[src/rtl/tri_bus_arbiter_if.sv]
// -----------------------------------------------------------------------------
// tri_bus_arbiter_if
//   Bundles the request/grant signals exchanged between the requesting units
//   and the tri-state bus arbiter.
//
//   Signals
//     req    N_REQ  level request, one bit per requester
//     gnt    N_REQ  one-hot registered grant
//     E      N_REQ  three-state buffer enables (always equal to gnt)
//     owner  OW     index of the current or most recent bus owner
//     busy   1      some requester currently owns the bus
//
//   Modports
//     master  requester side: drives req, observes the arbiter outputs
//     slave   arbiter side: observes req, drives gnt/E/owner/busy
// -----------------------------------------------------------------------------
interface tri_bus_arbiter_if #(
    parameter int N_REQ = 4
);
    localparam int OW = (N_REQ > 1) ? $clog2(N_REQ) : 1;

    logic [N_REQ-1:0] req;
    logic [N_REQ-1:0] gnt;
    logic [N_REQ-1:0] E;
    logic [OW-1:0]    owner;
    logic             busy;

    modport master (
        output req,
        input  gnt,
        input  E,
        input  owner,
        input  busy
    );

    modport slave (
        input  req,
        output gnt,
        output E,
        output owner,
        output busy
    );
endinterface

[src/rtl/tri_bus_arbiter.sv]
// -----------------------------------------------------------------------------
// tri_bus_arbiter
//   Round-robin arbiter sharing one tri-state data bus between N_REQ
//   three-state buffer drivers. The grant doubles as the buffer enable E.
//   Every change of bus owner passes through at least TURN_CYC cycles with all
//   enables off, so two drivers can never fight on the bus. While somebody
//   else is waiting, an owner keeps the bus for at most HOLD_MAX cycles; a
//   lone requester keeps it for as long as it asks.
//
//   Parameters
//     N_REQ     number of requesters / buffer drivers (>= 2)
//     HOLD_MAX  max consecutive grant cycles while another request pends
//     TURN_CYC  all-enables-off cycles between two owners (>= 1)
//
//   Ports
//     clk    rising-edge clock
//     rst_n  asynchronous active-low reset; drops every enable at once
//     bus    slave side of tri_bus_arbiter_if (req in; gnt, E, owner, busy out)
// -----------------------------------------------------------------------------
module tri_bus_arbiter #(
    parameter int N_REQ    = 4,
    parameter int HOLD_MAX = 8,
    parameter int TURN_CYC = 1
) (
    input  logic               clk,
    input  logic               rst_n,
    tri_bus_arbiter_if.slave   bus
);
    localparam int OW = (N_REQ > 1) ? $clog2(N_REQ) : 1;
    localparam int TW = (HOLD_MAX > 0) ? $clog2(HOLD_MAX + 1) : 1;
    localparam int CW = (TURN_CYC > 0) ? $clog2(TURN_CYC + 1) : 1;

    typedef enum logic [1:0] {
        ST_IDLE  = 2'd0,
        ST_GRANT = 2'd1,
        ST_TURN  = 2'd2
    } state_t;

    state_t            state_r;
    logic [N_REQ-1:0]  gnt_r;
    logic [OW-1:0]     owner_r;
    logic              busy_r;
    logic [OW-1:0]     ptr_r;
    logic [TW-1:0]     tenure_r;
    logic [CW-1:0]     turn_cnt_r;

    logic [OW-1:0]     pick_s;
    logic              others_s;
    logic              release_s;
    logic [OW-1:0]     ptr_next_s;

    // Round-robin search: first set bit of r starting at p and wrapping.
    // Walking the offsets from farthest to nearest lets the nearest hit win
    // without needing an early exit from the loop.
    function automatic logic [OW-1:0] rr_pick(
        input logic [N_REQ-1:0] r,
        input logic [OW-1:0]    p
    );
        logic [OW-1:0] win;
        logic [OW:0]   sum;
        win = p;
        for (int k = N_REQ - 1; k >= 0; k--) begin
            sum = {1'b0, p} + (OW + 1)'(k);
            if (sum >= (OW + 1)'(N_REQ)) begin
                sum = sum - (OW + 1)'(N_REQ);
            end else begin
                sum = sum;
            end
            if (r[sum[OW-1:0]]) begin
                win = sum[OW-1:0];
            end else begin
                win = win;
            end
        end
        return win;
    endfunction

    // Index to one-hot grant vector.
    function automatic logic [N_REQ-1:0] to_onehot(input logic [OW-1:0] idx);
        logic [N_REQ-1:0] v;
        v = {N_REQ{1'b0}};
        v[idx] = 1'b1;
        return v;
    endfunction

    // Winner selection, release decision and next search start.
    always_comb begin
        pick_s   = rr_pick(bus.req, ptr_r);
        others_s = |(bus.req & ~gnt_r);

        // Release when the owner lets go, or when its tenure is used up and
        // someone else is waiting. A lone owner is never forced off.
        if (bus.req[owner_r] == 1'b0) begin
            release_s = 1'b1;
        end else if ((tenure_r == TW'(HOLD_MAX)) && others_s) begin
            release_s = 1'b1;
        end else begin
            release_s = 1'b0;
        end

        if (owner_r == OW'(N_REQ - 1)) begin
            ptr_next_s = {OW{1'b0}};
        end else begin
            ptr_next_s = owner_r + OW'(1);
        end
    end

    // Arbitration state machine; every output is a register so the buffer
    // enables are glitch-free and the reset path clears them asynchronously.
    always_ff @(posedge clk or negedge rst_n) begin
        if (!rst_n) begin
            state_r    <= ST_IDLE;
            gnt_r      <= {N_REQ{1'b0}};
            owner_r    <= {OW{1'b0}};
            busy_r     <= 1'b0;
            ptr_r      <= {OW{1'b0}};
            tenure_r   <= {TW{1'b0}};
            turn_cnt_r <= {CW{1'b0}};
        end else begin
            case (state_r)
                ST_IDLE: begin
                    if (|bus.req) begin
                        state_r  <= ST_GRANT;
                        gnt_r    <= to_onehot(pick_s);
                        owner_r  <= pick_s;
                        busy_r   <= 1'b1;
                        tenure_r <= TW'(1);
                    end else begin
                        state_r  <= ST_IDLE;
                        gnt_r    <= {N_REQ{1'b0}};
                        busy_r   <= 1'b0;
                    end
                end

                ST_GRANT: begin
                    if (release_s) begin
                        // Owner is kept so the bus reports who drove last.
                        state_r    <= ST_TURN;
                        gnt_r      <= {N_REQ{1'b0}};
                        busy_r     <= 1'b0;
                        ptr_r      <= ptr_next_s;
                        turn_cnt_r <= CW'(1);
                    end else if (tenure_r != TW'(HOLD_MAX)) begin
                        tenure_r <= tenure_r + TW'(1);
                    end else begin
                        tenure_r <= tenure_r;
                    end
                end

                ST_TURN: begin
                    if (turn_cnt_r >= CW'(TURN_CYC)) begin
                        // Requests are only looked at when the gap closes;
                        // the previous owner wins only if nobody else asks.
                        if (|bus.req) begin
                            state_r  <= ST_GRANT;
                            gnt_r    <= to_onehot(pick_s);
                            owner_r  <= pick_s;
                            busy_r   <= 1'b1;
                            tenure_r <= TW'(1);
                        end else begin
                            state_r  <= ST_IDLE;
                        end
                    end else begin
                        turn_cnt_r <= turn_cnt_r + CW'(1);
                    end
                end

                default: begin
                    state_r    <= ST_IDLE;
                    gnt_r      <= {N_REQ{1'b0}};
                    busy_r     <= 1'b0;
                    turn_cnt_r <= {CW{1'b0}};
                end
            endcase
        end
    end

    assign bus.gnt   = gnt_r;
    assign bus.E     = gnt_r;
    assign bus.owner = owner_r;
    assign bus.busy  = busy_r;

endmodule

[src/flat_wrapper.sv]
// flat-port wrapper written by rule: the top's interface ports become plain ports
module tri_bus_arbiter_flat 
#(
    parameter int N_REQ    = 4,
    parameter int HOLD_MAX = 8,
    parameter int TURN_CYC = 1
)
  (clk, rst_n, bus_req, bus_gnt, bus_E, bus_owner, bus_busy);
  tri_bus_arbiter_if #(.N_REQ(N_REQ)) bus_i ();
  input  logic clk;
  input  logic rst_n;
  input wire logic [$bits(bus_i.req)-1:0] bus_req;
  output wire logic [$bits(bus_i.gnt)-1:0] bus_gnt;
  output wire logic [$bits(bus_i.E)-1:0] bus_E;
  output wire logic [$bits(bus_i.owner)-1:0] bus_owner;
  output wire logic [$bits(bus_i.busy)-1:0] bus_busy;
  assign bus_i.req = bus_req;
  assign bus_gnt = bus_i.gnt;
  assign bus_E = bus_i.E;
  assign bus_owner = bus_i.owner;
  assign bus_busy = bus_i.busy;
  tri_bus_arbiter #(.N_REQ(N_REQ), .HOLD_MAX(HOLD_MAX), .TURN_CYC(TURN_CYC)) u_core (.clk(clk), .rst_n(rst_n), .bus(bus_i));
endmodule
[config.mk]
export PLATFORM = asap7
export DESIGN_NAME = tri_bus_arbiter_flat
export DESIGN_NICKNAME = d
export VERILOG_FILES = /design/src/rtl/tri_bus_arbiter_if.sv /design/src/rtl/tri_bus_arbiter.sv /design/src/flat_wrapper.sv
export SDC_FILE = /design/constraint.sdc
export NUM_CORES = 1
export LEC_CHECK = 0
export BUFFER_PORTS_ARGS = -buffer_cell BUFx4_ASAP7_75t_R
export CORE_ASPECT_RATIO = 0.75
export CORE_MARGIN = 0.5
export CORE_UTILIZATION = 40
export CORNER = TC
export DETAILED_ROUTE_END_ITERATION = 16
export SYNTH_ARGS = -nofsm -noshare
export SYNTH_HDL_FRONTEND = slang
export SYNTH_SLANG_ARGS = --single-unit
[constraint.sdc]
# times in ps, capacitances in fF
create_clock -name clk -period 260 [get_ports clk]
set_input_delay 13 -clock clk [delete_from_list [all_inputs] [get_ports clk]]
set_output_delay 13 -clock clk [all_outputs]
set_load 1 [all_outputs]
---- Yosys cells after proc, flatten, opt, wreduce, memory -nomap -nowiden ----
Index checks and enable logic that the tools add are counted.
storage, ports and cells
  flip-flop bits (word level) ............. 16
operators by class
  $add $sub $neg .......................... 10
  order comparisons ....................... 12
  equal/unequal tests ..................... 11
  multiplexer cells ....................... 48
  bitwise operators ....................... 3
  reductions and logical operators ........ 13
operators by type and width
  cell                                                                     number
  4-bit two-way mux                                                        8
  2-bit two-way mux                                                        13
  4-bit one-hot mux with 3 select lines                                    2
  2-bit by 3-bit < comparator with 1-bit output, second input constant     6
  1-bit two-way mux                                                        15
  1-bit binary-select mux with 2-bit select                                5
  3-bit >= comparator, second input constant                               3
  2-bit by 1-bit inequality test with 1-bit output, second input constant  4
  4-bit OR reduction                                                       2
  2-bit by 1-bit subtractor with 2-bit output, second input constant       4
  2-bit by 2-bit adder with 3-bit output, second input constant            2
  1-bit one-hot mux with 3 select lines                                    2
  2-bit one-hot mux with 3 select lines                                    1
  2-bit AND reduction                                                      3
  3-bit AND reduction                                                      2
  4-bit by 1-bit adder with 4-bit output, second input constant            1
  4-bit bitwise AND                                                        1
  2-bit == test, second input constant                                     2
  4-bit == test, second input constant                                     1
  2-bit inequality test, second input constant                             2
  4-bit inequality test, second input constant                             1
  4-bit inverter                                                           1
  2-bit one-hot mux with 2 select lines                                    1
  4-bit AND reduction                                                      1
  13 further kinds                                                         14

---- Logic depth before layout (Yosys ltp) ----
Gate-level depths: netlist of the first run.
  word-level depth ........................ 16
  gate-level depth with buffers ........... 8
  depth with buffers taken out ............ 6

---- Least setup slack after synthesis of the first run ----
No wires, ideal clock.
  path type ............................... register -> register
  start ................................... register u_core.gnt_r[1], in the netlist u_core.bus.E[1]
  end ..................................... register u_core.tenure_r[3]
  data arrival time ....................... 258.4 ps
  required time ........................... 233.1 ps
  path slack .............................. -25.3 ps
  stages on the path, launching flop included .. 8
  path buffers ............................ 1
  cell sequence ........................... DFFASRHQNx1 -> AO22x1 -> AO221x1 -> AO221x1 -> BUFx6f -> OR4x1 -> OR3x1 -> OAI21x1
on the way
  longest elaborated chain between the ends .. 8
RTL lines
  what                             line                    text
  start, declared                  tri_bus_arbiter.sv:40   logic [N_REQ-1:0] gnt_r;
  start signal, assigned           tri_bus_arbiter.sv:113  gnt_r <= {N_REQ{1'b0}};
  start signal, assigned           tri_bus_arbiter.sv:124  gnt_r <= to_onehot(pick_s);
  start signal, assigned           tri_bus_arbiter.sv:130  gnt_r <= {N_REQ{1'b0}};
  4-bit inverter                   tri_bus_arbiter.sv:89   others_s = |(bus.req & ~gnt_r);
  4-bit bitwise AND                tri_bus_arbiter.sv:89
  4-bit OR reduction               tri_bus_arbiter.sv:89
  1-bit logical AND                tri_bus_arbiter.sv:95   end else if ((tenure_r == TW'(HOLD_MAX)) && others_s) begin
  1-bit two-way mux                tri_bus_arbiter.sv:95
  1-bit two-way mux                tri_bus_arbiter.sv:93   if (bus.req[owner_r] == 1'b0) begin
  2-bit inequality test (no line)  --
  4-bit AND reduction (no line)    --
  end signal, assigned             tri_bus_arbiter.sv:117  tenure_r <= {TW{1'b0}};
  end signal, assigned             tri_bus_arbiter.sv:144  tenure_r <= tenure_r + TW'(1);
  end signal, assigned             tri_bus_arbiter.sv:146  tenure_r <= tenure_r;
  end, declared                    tri_bus_arbiter.sv:44   logic [TW-1:0] tenure_r;
No other way between the ends.
A chain may end at the register's enable or synchronous reset.

---- Worst setup path in the final report of the first run ----
Same ends and word-level chain as after synthesis.

==> results of run 1 <==
## worst max-delay path, cell delays in order (launching register included)
cell,delay (ps)
DFFASRHQNx1,65
AO22x1,31
AO221x1,30
AO221x2,45
OR4x1,41
OR3x1,34
OAI21x1,9
## timing repair
action | 4_1_cts | 5_1_grt
endpoints found under the hold margin | 16 | 0
endpoints found under the setup margin | 12 | 11
gates resized for setup | 1 | 1
setup buffers | 4 | 2
pin swaps | 4 | 2
hold buffers | 2 | 0
cloned | 0 | 0
## per-stage QoR
step	instance area (µm²)	utilization, %	power (mW)
global placement	20.38	55.74	0.5196
floorplan	16.30	-	0.4148
CTS	21.29	58.21	0.5892
detailed placement	20.38	55.74	0.5234
global route	21.48	58.73	0.6195
finish	21.48	58.73	0.5970
## flip-flops by register name, indices dropped and copies added, names as in the netlist
register           count
u_core.bus.E           4
u_core.bus.busy        1
u_core.bus.owner       2
u_core.ptr_r           2
u_core.state_r         2
u_core.tenure_r        4
u_core.turn_cnt_r      1
## cell usage in the layout, fill, tap and decap left out, types with 5 or more instances in the layout
cell	instances
TIEHIx1	16
NAND2x1	11
OA211x2	6
BUFx3	28
INVx1	21
AOI21x1	7
AO21x1	10
BUFx4	16
OR3x1	5
BUFx2	5
OA21x2	9
DFFASRHQNx1	16
## where the power goes
part	leakage, nW	internal [mW]	total [mW]	switching, mW
Clock	0.443	0.0247	0.0483	0.0236
Combinational	12.8	0.223	0.404	0.180
Sequential	2.75	0.118	0.145	0.0270
## metal layers
metal	vias up	part of all wire (%)	track usage, %
M4	16	6.7	2.627
M3	66	46	14.45
M7	-	0	0
M6	0	0	0
M5	0	2.5	1.844
M1	512	-	-
M2	711	45	19.96
## logic make-up after synthesis
kind of cell | after synthesis
simple gates | 29
buf+inv | 30
xor+xnor | 1
flops | 16
other cells | 1
compound gates | 45
## cell type report
| type | count | area share, % |
|---|---|---|
| clock buffer | 4 | 1.833 |
| inverter | 22 | 4.549 |
| multi-input combinational | 75 | 36.59 |
| sequential | 16 | 28.24 |
| tap | 38 | 5.160 |
| tie | 16 | 3.259 |
| timing repair buffer | 47 | 20.37 |
## final timing paths
kind | from | endpoint | slack (ps)
worst max register to register | u_core.bus.E[1] | u_core.tenure_r[3] | -13
worst min register to register | u_core.bus.busy | u_core.bus.busy | 68
worst max-delay path | u_core.bus.E[1] | u_core.tenure_r[3] | -13
worst min-delay path | rst_n | u_core.state_r[1] | 6
max in group asynchronous | rst_n | u_core.bus.E[3] | 232
min in group clk | bus_req[0] | u_core.bus.E[1] | 35
==> impl_metrics.csv, run 1 <==
group,metric,value,unit
global_route,gr-usage-all-layers,7.892,%
global_route,overflow,0,
min_path,holdCritPathClass,"input pin to asynchronous set/reset pin",
logic_synthesis,seq_area_frac_synth,38.91,%
setup_path,cp.arrival,300,ps
floorplanning,core,36.57,µm²
logic_synthesis,synth_compound_area_share,32.09,%
timing,maxSlewViolCount,0,
timing,fin_skew,3.868,ps
route,vias_per_cell,5.986,
placed_design,dp.cells,206,
route,dr.pass1.iters,4,
setup_path,end_kind,"register",
placed_design,gp_congestion,0.5117,
setup_path,r2r_cells,6,
clock_network,cts_buffers,3,
clock_network,ctsHtreeMaxLevel,1,
route,drtAntennaViolNets,0,
floorplanning,die_h,6.405,µm
logic_synthesis,synthXorXnorAreaFrac,1.029,%
setup_path,cp_data_required_time,287,ps
clock_network,clock_tree.buffer_depth,2,
logic_synthesis,synth_top_cell_area_share,38.91,%
timing,fin_setup_tns,-48.08,ps
timing,period_needed,272.6,ps
clock_network,cts_tree,"done",
clock_network,insertion_delay,45,ps
floorplanning,die_x,8.207,µm
logic_synthesis,yosys.area.top_type,"DFFASRHQNx1",
logic_synthesis,syn_area,15.59,µm²
clock_network,clockRootBuffer,"BUFx2",
route,wire_per_inst,1.440,µm
logic_synthesis,synthArstFlopShare,100.0,%
placed_design,dp_hpwl,237.6,µm
logic_synthesis,synth-simple-area-share,16.84,%
logic_synthesis,yosys.cell_types.count,24,
timing,fmax,3.668,GHz
setup_path,startpoint_type,"register",
logic_synthesis,syn_area_per_cell,0.1278,µm²
route,wl_m3,144,µm
floorplanning,initial_core_util,42.62,%
logic_synthesis,yosysWarnings,1,
layout,fill_cells,219,
clock_network,path_clk_slew,30,ps
global_route,grt_pass1_vias,1216,
logic_synthesis,netlist_instances,122,
setup_path,path_max_fanout,4,
floorplanning,fp-row-count,19,
clock_network,clock_sinks,16,
setup_path,crit_type,"register to register",
route,num_vias,1305,
layout,antenna_cells,0,
route,wl_m4,21,µm
status,violations,"setup timing",
timing,rsz0062_at_grt,"yes",
route,drt-m2-wl,140,µm
logic_synthesis,ys.flop_type,"DFFASRHQNx1",
timing,relSlewSlack,78.27,%
timing,tightestPinTransition,69.55,ps
logic_synthesis,synth_fa_ha_area_share,0,%
placed_design,place_ws,-30.85,ps
layout,final_nets,187,
layout,drive_gt1_share,42.78,%
run,maxCapViolations,0,
route,drcViolationCount,0,
global_route,grt_max_degree,17,
global_route,grt_pass1_wl,526,µm
pwr,irDropWorstVdd,7.064,mV
timing,hold_viol,0,
logic_synthesis,synthTopCellsByArea,"DFFASRHQNx1, NAND2x1, INVx1, OA21x2, AO21x1",
route,drt_wl_total,314,µm
logic_synthesis,ys_seq_elements,16,
pwr,p_leak,15.99,nW
logic_synthesis,ys_top_cells_by_count,"INVx1, DFFASRHQNx1, NAND2x1",
timing,fin_crit_sh,104.9,%
route,drtIter0Drc,26,
status,status,"complete, but fails checks",
timing,setup_slack,-12.62,ps
floorplanning,die-area,52.57,µm²
logic_synthesis,post-synth-top-count-cell,"INVx1",
layout,seqCellArea,6.065,µm²
layout,synthToLayoutAreaGrowth,37.79,%
timing,hold_ws,6.204,ps
timing,setup_viol,6,
logic_synthesis,synth_comb_area_leader,"compound AO/OA/AOI/OAI gates",
pwr,p_per_area,27800,mW/mm²
placed_design,io_buffer_count,16,
floorplanning,io_pins,17,
layout,multiInputGateArea,7.859,µm²
layout,layout.cells.non_filler,218,
Note: power is estimated with default switching activity, not from simulation.
==> run 2, diff against run 1 <==
--- a/config.mk
+++ b/config.mk
@@ -5,12 +5,14 @@
 export SDC_FILE = /design/constraint.sdc
 export NUM_CORES = 1
 export LEC_CHECK = 0
+export ABC_AREA = 1
 export BUFFER_PORTS_ARGS = -buffer_cell BUFx4_ASAP7_75t_R
 export CORE_ASPECT_RATIO = 0.75
 export CORE_MARGIN = 0.5
 export CORE_UTILIZATION = 40
 export CORNER = TC
 export DETAILED_ROUTE_END_ITERATION = 16
+export SLEW_MARGIN = 20
 export SYNTH_ARGS = -nofsm -noshare
 export SYNTH_HDL_FRONTEND = slang
 export SYNTH_SLANG_ARGS = --single-unit
==> run 2 against run 1 <==
The flow still finishes with violations (setup timing). Design area rose by 15%. Fmax rose by 1.4%. Via count is 7.8% higher. Sequential power decreased by 6%. Critical path depth increased by 2. Synthesized cell count rose by 31%. Global-route usage is 0.49 points lower. Final cell count increased by 17%. Routed wire length up 12%. Largest cell class unchanged.
==> impl_metrics.csv, run 2 <==
group,metric,value,unit
route,wl_m4,23,µm
setup_path,crit_slowest_cell,"DFFASRHQNx1",
global_route,grt_pass1_wl,588,µm
layout,post-route-util,55.35,%
floorplanning,die-area,62.49,µm²
route,drtIter0Drc,6,
timing,fin_crit_sh,103.4,%
global_route,grt_max_degree,17,
setup_path,r2r_cells,8,
floorplanning,fp-row-count,21,
logic_synthesis,post-synth-top-count-cell,"INVx1",
timing,period_needed,268.9,ps
setup_path,cp_num_cells,8,
route,vias_per_cell,5.539,
setup_path,critPathLaunch,"u_core.ptr_r[0]",
clock_network,ctsHtreeMaxLevel,1,
setup_path,cp_top_family,"flip-flops",
setup_path,crit_chain,"BUFx6f > XOR2x2 > OAI21x1 > NAND2x1 > AOI21x1 > NOR3x1 > OAI21x1 > OAI21x1",
clock_network,clock_sinks,16,
route,drt-m2-wl,173,µm
logic_synthesis,synthArstFlopShare,100.0,%
route,wl_m3,151,µm
layout,seqCellArea,6.065,µm²
logic_synthesis,yosys.area.top_type,"DFFASRHQNx1",
layout,mostFrequentLayoutCell,"INVx1",
logic_synthesis,yosys.cell_types.count,22,
floorplanning,die_h,6.972,µm
route,num_vias,1407,
logic_synthesis,syn_area_per_cell,0.1189,µm²
setup_path,end_kind,"register",
route,wire_per_inst,1.382,µm
setup_path,cp_common_cell,"OAI21x1",
floorplanning,die_x,8.963,µm
clock_network,cts_buffers,3,
global_route,gr-usage-all-layers,7.400,%
pwr,p_leak,17.49,nW
setup_path,slowest_delay,69,ps
timing,maxSlewViolCount,0,
timing,tightestPinTransition,71.78,ps
floorplanning,initial_core_util,42.56,%
floorplanning,core,44.70,µm²
route,drtAntennaViolNets,0,
route,drcViolationCount,0,
setup_path,path_max_fanout,9,
timing,rsz0062_at_grt,"yes",
layout,layout_common_cells,"INVx1, OAI21x1, NAND2x1, NOR2x1, BUFx3",
global_route,overflow,0,
layout,final_nets,219,
layout,antenna_cells,0,
min_path,holdCritPathClass,"input pin to asynchronous set/reset pin",
timing,fin_skew,3.654,ps
setup_path,startpoint_type,"register",
timing,relSlewSlack,77.57,%
clock_network,insertion_delay,44,ps
layout,drive_gt1_share,29.25,%
setup_path,r2r-start,"u_core.ptr_r[0]",
timing,fmax,3.719,GHz
setup_path,cp.arrival,296,ps
logic_synthesis,yosysWarnings,1,
route,dr.pass1.iters,2,
clock_network,clock_tree.buffer_depth,2,
setup_path,cp_num_buf_inv,1,
run,maxCapViolations,0,
pwr,p_total,0.7606,mW
layout,synthToLayoutAreaGrowth,30.04,%
placed_design,io_buffer_count,16,
logic_synthesis,ys.flop_type,"DFFASRHQNx1",
logic_synthesis,synthTopCellsByArea,"DFFASRHQNx1, OAI21x1, NAND2x1, NOR2x1, INVx1",
timing,hold_viol,0,
pwr,p_per_area,30740,mW/mm²
layout,final_area,24.74,µm²
placed_design,gp_congestion,0.5560,
clock_network,clockRootBuffer,"BUFx2",
setup_path,crit_type,"register to register",
placed_design,dp_hpwl,296.5,µm
timing,setup_viol,6,
pwr,irDropWorstVdd,8.669,mV
status,status,"complete, but fails checks",
route,drt_wl_total,351,µm
logic_synthesis,synth_top_cell_area_share,31.88,%
clock_network,path_clk_slew,29,ps
logic_synthesis,ys_top_cells_by_count,"INVx1, OAI21x1, NAND2x1",
placed_design,place_area,23.85,µm²
logic_synthesis,netlist_instances,160,
layout,fill_cells,235,
global_route,grt_pass1_vias,1265,
clock_network,cts_tree,"done",
floorplanning,io_pins,17,
timing,setup_slack,-8.918,ps
setup_path,cp_data_required_time,287,ps
logic_synthesis,seq_area_frac_synth,31.88,%
layout,multiInputGateArea,11.27,µm²
logic_synthesis,ys_seq_elements,16,
logic_synthesis,syn_area,19.03,µm²
status,violations,"setup timing",
[run 2: cell types whose count changed after synthesis, moves of 3 or more]
cell     previous run  this run
NOR2x1              1        19
OAI21x1             4        22
NAND2x1            12        21
INVx1              22        29
OA211x2             6         0
OA21x2              9         3
OR3x1               5         1
AND2x2              4         7
NOR3x1              0         3
[run 2: power by group]
group	leakage, nW	internal (mW)	total, mW	switching, mW
clock	0.443	0.0247	0.0481	0.0234
combinational	14.4	0.260	0.576	0.316
sequential	2.66	0.112	0.136	0.0240
[run 2: worst paths after layout]
| check | to | slack, ps |
|---|---|---|
| hold / removal | u_core.turn_cnt_r | 6 |
| min in group clk | u_core.state_r[0] | 37 |
| max in group asynchronous | u_core.tenure_r[0] | 230 |
| setup reg to reg | u_core.bus.E[3] | -9 |
| hold reg to reg | u_core.bus.busy | 56 |
| setup / recovery | u_core.bus.E[3] | -9 |
[run 2: area by class of cell]
type / count / area share [%]
Clock buffer: 4 / 1.591
Inverter: 30 / 5.598
Multi-Input combinational cell: 108 / 45.55
Sequential cell: 16 / 24.51
Tap cell: 42 / 4.950
Tie cell: 16 / 2.829
Timing Repair Buffer: 38 / 14.97
[run 2: per-stage QoR]
step,cells,setup slack (ps),TNS (ps),hold slack (ps)
floorplan,175,-8.730,-42.04,-8.163
global placement,246,-2.495,-5.866,21.27
detailed placement,246,-6.759,-16.43,21.34
CTS,252,-9.381,-30.33,6.679
global route,254,-20.06,-97.53,6.599
finish,254,-8.918,-29.46,6.069
[run 2: worst min-delay path: cells and delay by family]
family | cells | cell delay, ps
buffers and inverters | 3 | 74
[run 2: cells by family (layout without fill, tap and decap cells)]
| group | count (synthesis) | count (layout) | share of synthesized area [%] |
|---|---|---|---|
| flip-flops | 16 | 16 | 31.88 |
| XOR/XNOR | 3 | 3 | 2.529 |
| other | 1 | 16 | 0.2299 |
| AND/OR/NAND/NOR | 60 | 60 | 29.81 |
| AO/OA/AOI/OAI | 45 | 45 | 25.98 |
| buffers and inverters | 35 | 72 | 9.579 |
[run 2: routing by layer]
metal | share of wire (%) | GRT usage (%) | vias up
M7 | 0 | 0 | -
M6 | 0 | 0 | 0
M5 | 0.57 | 0.6281 | 0
M4 | 6.6 | 2.774 | 7
M3 | 43 | 12.21 | 50
M2 | 49 | 21.15 | 760
M1 | - | - | 590
[run 2: timing repair]
item	in CTS	in global routing
pin swaps	0	2
setup buffers	0	2
setup endpoints to repair	6	10
hold endpoints to repair	16	0
hold buffers	2	0
gates resized for setup	0	2
==> run 3, diff against run 2 <==
--- a/config.mk
+++ b/config.mk
@@ -12,6 +12,7 @@
 export CORE_UTILIZATION = 40
 export CORNER = TC
 export DETAILED_ROUTE_END_ITERATION = 16
+export REMOVE_ABC_BUFFERS = 1
 export SLEW_MARGIN = 20
 export SYNTH_ARGS = -nofsm -noshare
 export SYNTH_HDL_FRONTEND = slang
==> run 3 against run 2 <==
The flow still finishes with violations (setup timing). Via count is 0.78% higher. First-iteration DRC count is 33% higher. Final cell count unchanged. Sequential share of layout area rose by 0.058 points. Utilization is 0.13 points lower. Power decreased by 1.2%. Count of clock-buffer cells in the layout did not move. Die area is the same. Hold slack better by 0.54 ps. Combinational power is 2% lower. Fmax is 1.1% lower. Critical path type unchanged. Largest cell class unchanged.
==> impl_metrics.csv, run 3 (synthesis gave the netlist of run 2 again) <==
group,metric,value,unit
status,status,"complete, but fails checks",
status,violations,"setup timing",
clock_network,clockRootBuffer,"BUFx2",
setup_path,r2r-start,"u_core.ptr_r[0]",
clock_network,insertion_delay,45,ps
global_route,gr-usage-all-layers,7.552,%
timing,fmax,3.677,GHz
clock_network,clock_sinks,16,
timing,fin_setup_tns,-42.13,ps
pwr,netSwitchingPower,0.3599,mW
floorplanning,initial_core_util,42.56,%
route,num_vias,1418,
floorplanning,core,44.70,µm²
layout,fill_cells,261,
clock_network,clock_tree.buffer_depth,2,
setup_path,r2r_slack,-12,ps
pwr,combPwrFrac,75.3,%
setup_path,r2r-end,"u_core.bus.E[3]",
global_route,grtUsagem2,19.74,%
route,dr.pass1.iters,2,
global_route,grtUsagem3,14.41,%
setup_path,cp_data_required_time,290,ps
route,drtIter0Drc,8,
timing,hold_viol,0,
global_route,grt-busiest-layer,"M2",
placed_design,io_buffer_count,16,
route,drcViolationCount,0,
clock_network,ctsHtreeMaxLevel,1,
timing,maxSlewViolCount,0,
timing,period_needed,272.0,ps
timing,relSlewSlack,77.59,%
clock_network,cts_buffers,3,
global_route,grt_pass1_wl,603,µm
setup_path,cp.arrival,302,ps
timing,rsz0062_at_grt,"yes",
floorplanning,die_h,6.972,µm
layout,layout_common_cells,"INVx1, OAI21x1, NAND2x1, NOR2x1, BUFx3",
setup_path,crit_type,"register to register",
layout,mostFrequentLayoutCell,"INVx1",
setup_path,end_kind,"register",
setup_path,r2r_cells,9,
timing,setup_viol,5,
placed_design,place_ws,-12.90,ps
pwr,p_leak,17.49,nW
clock_network,path_clk_slew,30,ps
pwr,clkPwrFrac,6.5,%
global_route,grt_max_degree,17,
run,maxCapViolations,0,
global_route,m4_usage,2.030,%
placed_design,dp.cells,247,
placed_design,gp_congestion,0.5440,
timing,tightestPinTransition,71.70,ps
layout,antenna_cells,0,
clock_network,cts_tree,"done",
timing,fin_skew,4.271,ps
pwr,irDropWorstVdd,7.365,mV
pwr,swShare,47.91,%
floorplanning,io_pins,17,
route,wire_per_inst,1.362,µm
setup_path,startpoint_type,"register",
floorplanning,die_x,8.963,µm
timing,setup_slack,-11.97,ps
pwr,p_total,0.7512,mW
global_route,grt_pass1_vias,1405,
route,drt_wl_total,346,µm
layout,synthToLayoutAreaGrowth,29.73,%
floorplanning,fp-row-count,21,
route,drtAntennaViolNets,0,
pwr,p_per_area,30430,mW/mm²
timing,fin_crit_sh,104.6,%
setup_path,path_max_fanout,8,
layout,drive_gt1_share,28.77,%
layout,layout.cells.non_filler,254,
global_route,overflow,0,
pwr,p_int,0.3912,mW
layout,final_nets,219,
floorplanning,die-area,62.49,µm²
route,vias_per_cell,5.583,
pwr,power_frac_seq,18.3,%
placed_design,dp_hpwl,288.8,µm
min_path,holdCritPathClass,"input pin to asynchronous set/reset pin",
## run 3: timing repair
action                     in CTS  in global routing
setup buffers                   0                  1
setup endpoints to repair       7                 10
hold endpoints to repair       16                  0
pin swaps                       9                 10
gates resized for setup         1                  2
hold buffers                    2                  0
## run 3: worst max-delay path, stage by stage, from the launching register on
cell and delay (ps):
DFFASRHQNx1 71, BUFx6f 27, XNOR2x2 42, OAI21x1 13
NAND2x1 16, INVx1 15, OAI21x1 17, AOI21x1 21
OAI21x1 17, OAI21x1 15
## run 3: power groups by stage
stage	combinational, mW	sequential [mW]	clock [mW]
2_1_floorplan	0.394	0.153	0
3_3_place_gp	0.547	0.139	0
3_5_place_dp	0.551	0.140	0
4_1_cts	0.558	0.138	0.0494
5_1_grt	0.595	0.139	0.0519
6_report	0.565	0.137	0.0485
## run 3: stage by stage
| step | hold WS (ps) | cell area, µm² | util [%] |
|---|---|---|---|
| floorplan | -8.163 | 19.25 | - |
| global placement | 21.20 | 23.88 | 53.42 |
| detailed placement | 21.75 | 23.88 | 53.42 |
| CTS | 7.975 | 24.48 | 54.76 |
| global route | 8.633 | 24.68 | 55.22 |
| finish | 6.613 | 24.68 | 55.22 |
## run 3: layout make-up
type	count	area (µm²)	share of cell area (%)
inverters	30	1.385	5.611
multi-input cells	108	11.21	45.42
repair buffers	38	3.703	15.00
tie cells	16	0.6998	2.835
clock buffers	4	0.3937	1.595
well taps	42	1.225	4.962
flip-flops and latches	16	6.065	24.57
## run 3: metal layers
metal | vias to the layer above | part of all wire, % | wire, µm
M4 | 8 | 6.4 | 22
M7 | - | 0 | 0
M5 | 0 | 0.87 | 3
M6 | 0 | 0 | 0
M1 | 590 | - | -
M3 | 52 | 46 | 160
M2 | 768 | 46 | 159
## run 3: how the worst max path moves through the flow
stage               startpoint               to  slack [ps]  cells past startpoint
2_1_floorplan  u_core.ptr_r[0]  u_core.bus.E[1]         -52                      9
3_3_place_gp   u_core.ptr_r[0]  u_core.bus.E[3]          -9                      8
3_5_place_dp   u_core.ptr_r[0]  u_core.bus.E[3]         -13                      8
4_1_cts        u_core.ptr_r[0]  u_core.bus.E[3]         -10                      9
5_1_grt        u_core.ptr_r[0]  u_core.bus.E[3]         -22                      8
6_report       u_core.ptr_r[0]  u_core.bus.E[3]         -12                      9
